## config.mk

```make
export PLATFORM = asap7
export DESIGN_NAME = fir_seq_ctrl
export DESIGN_NICKNAME = d
export VERILOG_FILES = /design/src/rtl/fir_seq_ctrl.sv
export SDC_FILE = /design/constraint.sdc
export NUM_CORES = 1
export LEC_CHECK = 0
export BUFFER_PORTS_ARGS = -buffer_cell BUFx4_ASAP7_75t_R
export CAP_MARGIN = 20
export CORE_ASPECT_RATIO = 0.5
export CORE_UTILIZATION = 50
export CORNER = BC
export DETAILED_ROUTE_END_ITERATION = 6
export PLACE_DENSITY = 0.76
export SLEW_MARGIN = 20
export SYNTH_ARGS = -nofsm -noshare
export SYNTH_HDL_FRONTEND = slang
export SYNTH_SLANG_ARGS = --single-unit
```

## constraint.sdc

```tcl
# times in ps, capacitances in fF
create_clock -name i_clk -period 220 [get_ports i_clk]
set_input_delay 55 -clock i_clk [delete_from_list [all_inputs] [get_ports i_clk]]
set_output_delay 55 -clock i_clk [all_outputs]
set_load 2 [all_outputs]
```

## src/rtl/fir_seq_ctrl.sv

```systemverilog
// Run sequencer for the 5-tap FIR: flushes filter history, streams N_SAMPLES reads into the
// filter and writes the aligned results out, then pulses done with the run length.
module fir_seq_ctrl #(
  parameter int unsigned ADDR_W    = 10,
  parameter int unsigned N_SAMPLES = 1024,
  parameter int unsigned RD_LAT    = 1,
  parameter int unsigned FIR_LAT   = 3,
  parameter int unsigned FLUSH     = 5
) (
  input  logic              i_clk,
  input  logic              i_rst,
  input  logic              i_start,
  output logic              o_busy,
  output logic              o_done,
  output logic              o_rd_en,
  output logic [ADDR_W-1:0] o_rd_addr,
  input  logic [7:0]        i_rd_data,
  output logic [7:0]        o_fir_din,
  input  logic [11:0]       i_fir_dout,
  output logic              o_wr_en,
  output logic [ADDR_W-1:0] o_wr_addr,
  output logic [11:0]       o_wr_data,
  output logic [31:0]       o_cycle_count
);

  localparam int unsigned       PIPE_LEN   = RD_LAT + FIR_LAT;
  localparam int unsigned       PCNT_W     = (FLUSH > 1) ? $clog2(FLUSH) : 1;
  localparam logic [ADDR_W-1:0] LAST_ADDR  = ADDR_W'(N_SAMPLES - 1);
  localparam logic [PCNT_W-1:0] LAST_PRIME = PCNT_W'(FLUSH - 1);

  localparam logic [2:0] ST_IDLE  = 3'd0;
  localparam logic [2:0] ST_PRIME = 3'd1;
  localparam logic [2:0] ST_RUN   = 3'd2;
  localparam logic [2:0] ST_DRAIN = 3'd3;
  localparam logic [2:0] ST_DONE  = 3'd4;

  logic [2:0]          r_state;
  logic [2:0]          w_state_d;
  logic [PCNT_W-1:0]   r_prime_cnt;
  logic [ADDR_W-1:0]   r_rd_addr;
  logic [ADDR_W-1:0]   r_wr_addr;
  logic [PIPE_LEN-1:0] r_vld;
  logic [31:0]         r_cycle_count;
  logic                w_rd_en;
  logic                w_din_vld;
  logic                w_wr_en;
  logic                w_last_wr;

  // r_vld[i] is rd_en delayed by i+1 cycles; RD_LAT and FIR_LAT are both assumed >= 1.
  assign w_rd_en   = (r_state == ST_RUN);
  assign w_din_vld = r_vld[RD_LAT-1];
  assign w_wr_en   = r_vld[PIPE_LEN-1];
  assign w_last_wr = w_wr_en && (r_wr_addr == LAST_ADDR);

  always_comb begin
    w_state_d = r_state;
    case (r_state)
      ST_IDLE:  if (i_start) w_state_d = ST_PRIME;
      ST_PRIME: if (r_prime_cnt == LAST_PRIME) w_state_d = ST_RUN;
      ST_RUN:   if (r_rd_addr == LAST_ADDR) w_state_d = ST_DRAIN;
      ST_DRAIN: if (w_last_wr) w_state_d = ST_DONE;
      ST_DONE:  w_state_d = ST_IDLE;
      default:  w_state_d = ST_IDLE;
    endcase
  end

  always_ff @(posedge i_clk) begin
    if (i_rst) begin
      r_state       <= ST_IDLE;
      r_prime_cnt   <= '0;
      r_rd_addr     <= '0;
      r_wr_addr     <= '0;
      r_vld         <= '0;
      r_cycle_count <= '0;
    end else begin
      r_state <= w_state_d;
      r_vld   <= (r_vld << 1) | PIPE_LEN'(w_rd_en);
      // Addresses saturate at the last index so a full 2^ADDR_W run never wraps.
      if (w_wr_en && (r_wr_addr != LAST_ADDR)) r_wr_addr <= r_wr_addr + 1'b1;
      case (r_state)
        ST_IDLE: begin
          if (i_start) begin
            r_prime_cnt   <= '0;
            r_rd_addr     <= '0;
            r_wr_addr     <= '0;
            r_cycle_count <= '0;
          end
        end
        ST_PRIME: begin
          r_prime_cnt   <= (r_prime_cnt == LAST_PRIME) ? '0 : r_prime_cnt + 1'b1;
          r_cycle_count <= r_cycle_count + 32'd1;
        end
        ST_RUN: begin
          if (r_rd_addr != LAST_ADDR) r_rd_addr <= r_rd_addr + 1'b1;
          r_cycle_count <= r_cycle_count + 32'd1;
        end
        ST_DRAIN: r_cycle_count <= r_cycle_count + 32'd1;
        default: ;
      endcase
    end
  end

  assign o_busy        = (r_state != ST_IDLE);
  assign o_done        = (r_state == ST_DONE);
  assign o_rd_en       = w_rd_en;
  assign o_rd_addr     = r_rd_addr;
  assign o_fir_din     = w_din_vld ? i_rd_data : 8'd0;
  assign o_wr_en       = w_wr_en;
  assign o_wr_addr     = r_wr_addr;
  assign o_wr_data     = i_fir_dout;
  assign o_cycle_count = r_cycle_count;

endmodule

```

=== Yosys cells after proc, flatten, opt, wreduce, memory -nomap -nowiden ===
Index checks and enable logic that the tools add are counted.

* Register bits after elaboration: 62
* Bits of input ports: 23
* Output and inout port bits: 76
* Word-level logic and storage cells: 54

* Add/sub/neg operators: 4
* Eq/ne operators: 14
* Mux-type cells: 17
* Bitwise gates (word level): 1
* Reduce and logical (&&, ||, !) cells: 12

{| class="wikitable"
|+ Operators by type and width
! kind !! count
|-
| $pmux W32 S2 || 1
|-
| $mux W10 || 5
|-
| $add A32 B1 Y32 const B || 1
|-
| $mux W32 || 1
|-
| $add A10 B1 Y10 const B || 2
|-
| $eq A10 B10 Y1 const B || 2
|-
| $ne A10 B10 Y1 const B || 2
|-
| $pmux W10 S2 || 1
|-
| $mux W3 || 6
|-
| $pmux W3 S4 || 1
|-
| $mux W8 || 1
|-
| $eq A3 B2 Y1 const B || 2
|-
| $eq A3 B3 Y1 const B || 2
|-
| $ne A2 B2 Y1 const B || 3
|-
| $pmux W3 S2 || 1
|-
| $reduce_bool A2 Y1 || 3
|-
| $ne A2 B1 Y1 const B || 2
|-
| $or A4 B1 Y4 || 1
|-
| $reduce_and A2 Y1 || 2
|-
| $reduce_and A4 Y1 || 1
|-
| $add A3 B1 Y3 const B || 1
|-
| $eq A3 B1 Y1 const B || 1
|-
| $logic_not A3 Y1 || 1
|-
| $reduce_and A3 Y1 || 1
|-
| 3 further kinds || 4
|}

=== Logic depth before layout (Yosys ltp) ===
Gate-level depths: netlist (run 1).

* Depth after elaboration: 5
* Gate-level depth with buffers: 8
* Depth with buffers taken out: 6

=== Least setup slack after synthesis (run 1) ===
No wires, ideal clock.

* Path kind: register to register
* Start: register r_cycle_count[19] (netlist: o_cycle_count[19])
* End: register r_cycle_count[30] (netlist: o_cycle_count[30])
* Setup time: 15.0 ps
* Arrival time: 183.1 ps
* Required time: 205.0 ps
* Path slack: 21.9 ps
* Cell stages (with the launch flop): 6
* Path buffers: 0
* Clock period less this slack: 198.1 ps
* Cells stage by stage: DFFHQNx1 -> OR5x2 -> OR4x1 -> NOR2x1 -> AND5x1 -> AO21x2

* Cells in the longest elaborated chain, start to end: 2

{| class="wikitable"
|+ Ends and longest elaborated chain
! item !! RTL line !! RTL
|-
| start: declaration || 43 || <nowiki>logic [31:0] r_cycle_count;</nowiki>
|-
| start signal: assignment || 91 || <nowiki>r_cycle_count <= r_cycle_count + 32'd1;</nowiki>
|-
| start signal: assignment || 95 || <nowiki>r_cycle_count <= r_cycle_count + 32'd1;</nowiki>
|-
| start signal: assignment || 97 || <nowiki>ST_DRAIN: r_cycle_count <= r_cycle_count + 32'd1;</nowiki>
|-
| $add A32 B1 Y32 || 91, 95, 97 ||
|-
| $pmux W32 S2 || 80 || <nowiki>case (r_state)</nowiki>
|}

No other way between the ends.
A chain may end at the register's enable or synchronous reset.

=== Final worst setup path (run 1) ===
* Start: register r_state[0]
* End: output port o_done

* Cells in the longest elaborated chain, start to end: 1

{| class="wikitable"
|+ Ends and longest elaborated chain
! item !! RTL line !! RTL
|-
| start: declaration || 37 || <nowiki>logic [2:0] r_state;</nowiki>
|-
| start signal: assignment || 76 || <nowiki>r_state <= w_state_d;</nowiki>
|-
| $eq A3 B3 Y1 || 104 || <nowiki>assign o_done = (r_state == ST_DONE);</nowiki>
|-
| end: declaration || 14 || <nowiki>output logic o_done,</nowiki>
|}

No other way between the ends.

==> results of run 1 <==
cells in the final DEF (no fill, tap or decap), types with 2 or more instances in the layout:
master     n
NAND2x1   18
OR2x2     17
AOI21x1    7
AND4x1     8
AND2x2    22
AND3x1    29
NOR3x1     4
AOI221x1   2
AO21x1    18
OR3x2      2
INVx2      2
AND3x2     2
OR3x1     34
AOI22x1    7
DFFHQNx2   3
BUFx3     25
NOR2x1    21
OA21x2    15
OR5x1     12
INVx1     67
OA31x2     4
AO31x2     4
OR5x2      2
OR4x1     16
DFFHQNx1  59
BUFx4f     4
XNOR2x2    6
BUFx4     82
OA211x2    3
OAI21x1    9
NOR2x2     2
worst max-delay path: stages (launching register included):
cell,delay (ps)
DFFHQNx2,53
NAND2x2,18
BUFx3,18
NOR2x1,7
BUFx4,19
cells by family (layout without fill, tap and decap cells):
kind of cell	count (synthesis)	in the layout	share of synthesized area (%)
buffers and inverters	98	184	10.79
DFF	62	62	34.93
xor gates and xnor gates	7	7	2.169
and+or+nand+nor	191	191	34.76
AOI/OAI and AO/OA	72	72	17.35
metrics by stage:
step / worst slack (ps) / instance area (um^2) / hold slack, ps
detailed placement: 13.89 / 60.19 / 33.04
CTS: -2.593 / 61.97 / 23.21
global route: -2.038 / 62.40 / 23.10
global placement: 16.24 / 60.19 / 33.06
finish: 3.858 / 62.40 / 25.07
floorplan: 21.87 / 51.76 / 32.81
what timing repair did:
action	CTS	global route
pin swaps	0	1
setup buffers	2	4
setup endpoints to repair	2	3
cloned	0	0
resized for setup	2	3
report_power, final:
group / total (mW) / leakage [nW] / switching [mW] / internal, mW
logic: 0.371 / 30.7 / 0.200 / 0.171
registers: 0.486 / 10.3 / 0.0237 / 0.463
clock network: 0.314 / 1.22 / 0.148 / 0.166
registers in the layout, summed over array words and instances, names as in the netlist:
name,flops
r_prime_cnt,3
o_rd_addr,10
o_wr_addr,10
r_vld,4
r_state,3
o_cycle_count,32
routing by layer:
metal  vias to the layer above  GRT usage, %  wire length [um]  part of all wire, %
M7                           -             0                 0                    0
M6                           0       0.04312                 0                    0
M5                           2         2.472                37                  3.6
M4                          73         4.365               105                   10
M3                         208         15.71               471                   46
M2                        2113         18.10               402                   40
M1                        1619             -                 -                    -
how the worst max path moves through the flow:
stage	to	depth (start not counted)	slack, ps	startpoint
after CTS	o_done	4	-3	r_state[0]
after global placement	o_cycle_count[31]	5	16	o_cycle_count[3]
after floorplan	o_cycle_count[30]	5	22	o_cycle_count[19]
after detailed placement	o_cycle_count[31]	5	14	o_cycle_count[3]
final	o_done	4	4	r_state[0]
after global routing	o_done	4	-2	r_state[0]
final cells by class:
cell class / instances / area (um^2)
fill: 545 / 38.05
inverter: 70 / 3.135
sequential: 62 / 18.12
multi-input combinational: 270 / 28.15
tap: 52 / 1.516
timing repair buffer: 100 / 9.900
clock buffer: 14 / 1.575
==> flow_summary_export.csv, run 1 <==
group,metric,value,unit
cts,cts_tree,"built",
detailed_routing,wl_per_cell,1.789,um
worst_hold_path,hold_depth,2,
cts,htree_levels,3,
timing,hold_violations,0,
critical_path,start_kind,"flop",
placement,gp_congestion,0.5428,
synth,synth_cells,430,
pwr,leakagePower,42.25,nW
detailed_routing,viasPerCell,7.069,
die,io-pin-count,99,
critical_path,critPathRequiredTime,165,ps
critical_path,reg2regPathDepth,6,
timing,min_period,216.1,ps
die,row_count,26,
critical_path,crit_fanout,5,
timing,rsz0062_at_grt,"true",
synth,synth_nets,453,
synth,synth.cell_area,51.76,um^2
worst_hold_path,whs_endpoint,"o_rd_addr[7]",
critical_path,reg2reg_slack,9,ps
die,dieArea,150.7,um^2
grt,grt_pass1_vias,3703,
synth,ys_warn_count,1,
grt,grt_pass1_wl,1641,um
die,start_util,51.52,%
placement,hpwl,780.5,um
pwr,cellPowerDensity,18760,nW/um^2
grt,gr-usage-all-layers,8.317,%
worst_hold_path,hold_class,"primary input to flop",
synth,post-synth-top-count-cell,"INVx1",
synth,netlist_top_cells_count,"INVx1, DFFHQNx1, OR3x1",
timing,drv_slew,0,
die,die_h,9.194,um
cts,ctsHoldBuffers,0,
critical_path,r2r-end,"o_cycle_count[31]",
cts,cts.sinks,62,
synth,synth_seq_area_share,34.93,%
synth,ys_types,36,
layout,drive_gt1_share,39.15,%
critical_path,crit_arrival,161,ps
flow_run,cap_violations,0,
detailed_routing,drtIter0Drc,49,
detailed_routing,num_vias,4015,
timing,fmax,4.627,GHz
die,coreArea,100.5,um^2
cts,clk_latency,46,ps
worst_hold_path,hold_start,"i_rst",
grt,grt_max_degree,16,
synth,yosysTopAreaCell,"DFFHQNx1",
layout,diodes,0,
synth,synth_area_leaders,"DFFHQNx1, OR3x1, INVx1, AND3x1, AND2x2",
cts,clkSlewWorstSetupHoldPaths,15,ps
die,die_x,16.39,um
grt,gr-total-overflow,0,
critical_path,crit_path_end_kind,"output pin",
run_status,status,"finished clean",
synth,postSynthAreaPerCell,0.1204,um^2
detailed_routing,drc_errors,0,
pwr,power,1.171,mW
cts,clockBufferDepth,2,
synth,synth_flop_cell,"DFFHQNx1",
cts,numCtsBuffers,9,
placement,dp.cells,548,
detailed_routing,wl,1016,um
layout,finish.utilization,62.12,%
critical_path,critical_path_class,"flop to output pin",
placement,portBuffers,74,
timing,setup_viol,0,
timing,tns,0,ps
synth,ys_ff_latch,62,
synth,synth_top_area_share,34.93,%
timing,finalCritPeriodShare,98.25,%
critical_path,rr_startpoint,"r_state[2]",
timing,final.setup_skew,2.952,ps
layout,area_growth,20.56,%
detailed_routing,firstDrtPassIters,3,
timing,worst_slew_pin_slew,76.62,ps
timing,slew_headroom,76.05,%
layout,stdcell_count,568,
cts,root_buffer,"BUFx4",
pwr,vdd_drop_max,5672,uV
layout,fin_nets,536,
synth,ys_async_sr_fraction,0,%
detailed_routing,ant_nets,0,
No activity file was read; power rests on OpenSTA's default activity.
==> run 2: changes to the inputs <==
--- a/config.mk
+++ b/config.mk
@@ -5,6 +5,7 @@
 export SDC_FILE = /design/constraint.sdc
 export NUM_CORES = 1
 export LEC_CHECK = 0
+export ABC_AREA = 1
 export BUFFER_PORTS_ARGS = -buffer_cell BUFx4_ASAP7_75t_R
 export CAP_MARGIN = 20
 export CORE_ASPECT_RATIO = 0.5
==> run 2 against run 1 <==
  * Sequential share of layout area shrank 1.7 points
  * Clock power rose by 20%
  * Sequential power rose by 3%
  * Register-to-register slack gained 7 ps
  * Clock-buffer cell count is 1 higher
  * Global-route usage shrank 0.37 points
  * Die area grew 5.5%
  * Worst hold slack gained 2.1 ps
  * Via count grew 0.50%
  * Critical path type unchanged
  * Non-clock buffer count decreased by 11
==> flow_summary_export.csv, run 2 <==
group,metric,value,unit
die,die_x,16.86,um
worst_hold_path,hold_start,"i_rst",
pwr,vdd_drop_max,7026,uV
worst_hold_path,hold_class,"primary input to flop",
timing,hold_violations,0,
timing,final.setup_skew,2.890,ps
run_status,status,"finished clean",
detailed_routing,drtIter0Drc,50,
timing,drv_slew,0,
synth,synth_nets,509,
critical_path,critical_path_class,"flop to output pin",
detailed_routing,wl_per_cell,1.633,um
critical_path,path_cells,"AND3x4, INVx1, BUFx4",
timing,setup_viol,0,
placement,place_ws,13.40,ps
critical_path,rr_startpoint,"o_cycle_count[1]",
pwr,leakagePower,41.33,nW
critical_path,critPathRequiredTime,165,ps
timing,tns,0,ps
critical_path,reg2regPathDepth,8,
die,row_count,27,
cts,numCtsBuffers,9,
cts,ctsHoldBuffers,0,
cts,root_buffer,"BUFx4",
detailed_routing,drc_errors,0,
cts,cts_tree,"built",
synth,synth_seq_area_share,32.75,%
die,coreArea,107.9,um^2
timing,rsz0062_at_grt,"false",
placement,gp_congestion,0.5473,
synth,yosysTopAreaCell,"DFFHQNx1",
cts,clkSlewWorstSetupHoldPaths,16,ps
layout,drive_gt1_share,28.57,%
die,die_h,9.430,um
critical_path,slowest_stage,"DFFHQNx1",
die,io-pin-count,99,
pwr,cellPowerDensity,20340,nW/um^2
timing,min_period,213.0,ps
critical_path,start_kind,"flop",
synth,ys_async_sr_fraction,0,%
grt,grt_max_degree,33,
synth,synth.cell_area,55.20,um^2
placement,hpwl,810,um
synth,postSynthAreaPerCell,0.1136,um^2
critical_path,crit_path_end_kind,"output pin",
flow_run,cap_violations,0,
synth,synth_area_leaders,"DFFHQNx1, NOR2x1, NAND2x1, INVx1, AOI21x1",
detailed_routing,ant_nets,0,
detailed_routing,firstDrtPassIters,3,
timing,finalCritPeriodShare,96.81,%
cts,cts.sinks,62,
cts,clockBufferDepth,2,
layout,fin_area,66.13,um^2
placement,portBuffers,74,
worst_hold_path,hold_depth,2,
cts,clk_latency,47,ps
die,start_util,51.18,%
detailed_routing,wl,1014,um
timing,worst_slew_pin_slew,73.28,ps
layout,diodes,0,
die,dieArea,159.0,um^2
synth,ys_types,27,
critical_path,crit_arrival,158,ps
layout,area_growth,19.81,%
detailed_routing,num_vias,4035,
synth,synth_flop_cell,"DFFHQNx1",
synth,ys_warn_count,1,
timing,hold_ws,27.21,ps
pwr,power,1.345,mW
critical_path,crit_fanout,5,
grt,grt_pass1_vias,3671,
cts,htree_levels,3,
timing,fmax,4.695,GHz
layout,layout_common_cells,"INVx1, BUFx4, NOR2x1, DFFHQNx1, NAND2x1",
synth,synth_top_area_share,32.75,%
grt,grt_pass1_wl,1618,um
synth,netlist_top_cells_count,"INVx1, NOR2x1, DFFHQNx1",
timing,slew_headroom,77.10,%
critical_path,critPathMaxStageDelay,50,ps
layout,layout_commonest_cell,"INVx1",
layout,fin_nets,585,
layout,largest_reg_flops,32,
grt,gr-total-overflow,0,
detailed_routing,viasPerCell,6.498,
critical_path,crit_start,"r_state[0]",
timing,layout_setup_ws,7.011,ps
synth,ys_ff_latch,62,
synth,synth_cells,486,
synth,post-synth-top-count-cell,"INVx1",
placement,placed_area,63.70,um^2
grt,gr-usage-all-layers,7.943,%
==> run 2: cell type report <==
cell class,instances,area [um^2]
fillers,590,41.73
multi-input cells,310,31.54
flip-flops and latches,62,18.11
repair buffers,89,8.923
inverters,90,3.995
clock buffers,15,1.925
well taps,54,1.575
clock inverters,1,0.07290
==> run 2: layer usage <==
| metal | part of all wire [%] | track usage, % | up-vias | routed length (um) |
|---|---|---|---|---|
| M7 | 0 | 0 | - | 0 |
| M6 | 0 | 0 | 0 | 0 |
| M5 | 4.8 | 3.182 | 0 | 49 |
| M4 | 9.2 | 3.773 | 77 | 93 |
| M3 | 45 | 14.31 | 189 | 456 |
| M2 | 41 | 17.65 | 2098 | 415 |
| M1 | - | - | 1671 | - |
==> run 2: logic make-up after synthesis <==
group,after synthesis,synth area share (%)
flip-flops,62,32.75
XOR/XNOR,2,0.5811
buffers and inverters,114,10.51
AO/OA/AOI/OAI,90,18.41
AND/OR/NAND/NOR,218,37.74
==> run 2: critical path: cells and delay by family, from the launching register on <==
family                 cells  cell delay (ps)
buffers and inverters      2               31
flip-flops                 1               50
AND/OR/NAND/NOR            1               30
==> run 2: final timing paths <==
kind | end | slack, ps
worst max-delay path | o_busy | 7
worst min-delay path | r_state[0] | 27
worst max register to register | o_cycle_count[25] | 16
worst min register to register | r_vld[2] | 32
==> run 2: what timing repair did <==
| item | 4_1_cts | 5_1_grt |
|---|---|---|
| gates resized for setup | 3 | 3 |
| setup buffers | 0 | 2 |
| endpoints found under the setup margin | 2 | 2 |
==> run 2: where the power goes <==
group          leakage, nW  internal (mW)  switching [mW]
clock network         1.64          0.218           0.159
logic                 29.4          0.193           0.276
registers             10.3          0.469          0.0294
total                 41.3          0.880           0.465
==> run 2: through the flow <==
stage / util, % / instances
final: 61.31 / 621
after global routing: 61.31 / 621
after CTS: 60.95 / 619
after detailed placement: 59.06 / 603
after global placement: 59.06 / 603
after floorplan: - / 486
==> run 3: changes to the inputs <==
==> constraint.sdc (replaced) <==
# times in ps, capacitances in fF
create_clock -name i_clk -period 215 [get_ports i_clk]
set_input_delay 53.75 -clock i_clk [delete_from_list [all_inputs] [get_ports i_clk]]
set_output_delay 53.75 -clock i_clk [all_outputs]
set_load 2 [all_outputs]
==> run 3 against run 2 <==
  * Routed wire length down 1.7%
  * Flip-flop and latch count unchanged
  * Clock skew down 0.061 ps
  * Cell count up 0.97%
  * Clock power up 16%
  * Global-route usage up 0.19 points
  * Clock-buffer cell count unchanged
  * Utilization up 0.82 points
==> flow_summary_export.csv, run 3 (synthesis results as in run 2) <==
group,metric,value,unit
worst_hold_path,hold_start,"r_vld[2]",
placement,place_ws,10.23,ps
critical_path,critical_path_class,"flop to output pin",
critical_path,reg2reg_slack,10,ps
cts,clockBufferDepth,2,
detailed_routing,wl_per_cell,1.590,um
critical_path,crit_arrival,159,ps
layout,largest_reg_flops,32,
placement,portBuffers,74,
placement,gp_congestion,0.5562,
critical_path,start_kind,"flop",
grt,grt_pass1_wl,1681,um
layout,n_fill_cell,613,
worst_hold_path,whs_endpoint,"r_vld[3]",
critical_path,reg2regPathDepth,6,
critical_path,crit_path_end_kind,"output pin",
cts,cts_tree,"built",
die,die_h,9.430,um
detailed_routing,drc_errors,0,
timing,layout_setup_ws,2.312,ps
die,coreArea,107.9,um^2
pwr,vdd_drop_max,5763,uV
detailed_routing,viasPerCell,6.402,
grt,grt_max_degree,33,
critical_path,crit_fanout,5,
detailed_routing,num_vias,4014,
timing,rsz0062_at_grt,"true",
cts,clk_latency,46,ps
grt,gr-total-overflow,0,
layout,drive_gt1_share,28.97,%
critical_path,critPathRequiredTime,161,ps
die,dieArea,159.0,um^2
detailed_routing,drtIter0Drc,49,
die,start_util,51.18,%
layout,layout_common_cells,"INVx1, BUFx4, NOR2x1, DFFHQNx1, NAND2x1",
timing,drv_slew,0,
detailed_routing,wl_m2,413,um
timing,fmax,4.702,GHz
critical_path,rr_startpoint,"r_state[0]",
detailed_routing,wl,997,um
detailed_routing,highest_layer,"M5",
detailed_routing,firstDrtPassIters,4,
cts,htree_levels,3,
detailed_routing,ant_nets,0,
cts,cts.sinks,62,
timing,hold_violations,0,
timing,finalCritPeriodShare,98.92,%
timing,worst_slew_pin_slew,71.39,ps
detailed_routing,m3_length,469,um
flow_run,cap_violations,0,
grt,grt_pass1_vias,3875,
layout,area_growth,21.42,%
placement,hpwl,804.7,um
die,io-pin-count,99,
cts,numCtsBuffers,9,
timing,slew_headroom,77.69,%
cts,root_buffer,"BUFx4",
layout,diodes,0,
critical_path,r2r-end,"o_cycle_count[12]",
worst_hold_path,hold_class,"flop to flop",
layout,layout_commonest_cell,"INVx1",
die,die_x,16.86,um
grt,gr-usage-all-layers,8.129,%
timing,min_period,212.7,ps
timing,final.setup_skew,2.829,ps
detailed_routing,wl_m4,78,um
layout,fin_nets,592,
pwr,cellPowerDensity,21410,nW/um^2
layout,finish.utilization,62.14,%
cts,clkSlewWorstSetupHoldPaths,16,ps
run_status,status,"finished clean",
die,row_count,27,
timing,setup_viol,0,
pwr,leakagePower,42.57,nW
worst_hold_path,hold_depth,1,
-- run 3: where the power goes --
part | total (mW) | leakage, nW | switching, mW | internal (mW)
registers | 0.507 | 10.2 | 0.0273 | 0.479
clock network | 0.439 | 2.00 | 0.162 | 0.277
logic | 0.490 | 30.4 | 0.286 | 0.204
total | 1.43 | 42.6 | 0.475 | 0.960
-- run 3: final cells by class --
type / count / area [um^2] / area share (%)
flip-flops and latches: 62 / 18.08 / 26.97
clock buffers: 15 / 2.289 / 3.415
multi-input cells: 310 / 31.54 / 47.05
well taps: 54 / 1.575 / 2.349
inverters: 90 / 3.995 / 5.960
repair buffers: 96 / 9.550 / 14.25
-- run 3: critical path: stages, from the launching register on --
cell	delay (ps)
DFFHQNx1	48
BUFx3	20
AND3x4	24
BUFx4	20
-- run 3: worst max path at each step --
stage | depth (start not counted) | to | slack (ps) | start
floorplan | 9 | o_rd_addr[2] | 8 | o_rd_addr[0]
global placement | 8 | o_cycle_count[25] | 15 | o_cycle_count[0]
detailed placement | 8 | o_cycle_count[25] | 10 | o_cycle_count[0]
CTS | 3 | o_busy | 1 | r_state[0]
global route | 3 | o_rd_en | -2 | r_state[2]
finish | 3 | o_rd_en | 2 | r_state[2]
-- run 3: metal layers --
layer	vias to the layer above	global-route usage (%)
M1	1684	-
M2	2093	17.93
M3	164	15.48
M4	73	3.649
M5	0	2.513
M6	0	0
M7	-	0
-- run 3: timing repair --
item                                    CTS  global route
gates resized for setup                   4             2
setup buffers                             2             1
hold buffers                              0             0
endpoints found under the setup margin    2             3
pin swaps                                 0             1
-- run 3: stage by stage --
stage                     instance area (um^2)  std cells  hold slack [ps]  total power, mW  TNS [ps]
after floorplan                          55.20        486            32.84           0.8948         0
after global placement                   64.31        610            33.08           0.9889         0
after detailed placement                 64.31        610            33.09           0.9905         0
after CTS                                66.94        627            31.43            1.435         0
after global routing                     67.02        627            32.26            1.475    -1.971
final                                    67.02        627            31.78            1.435         0
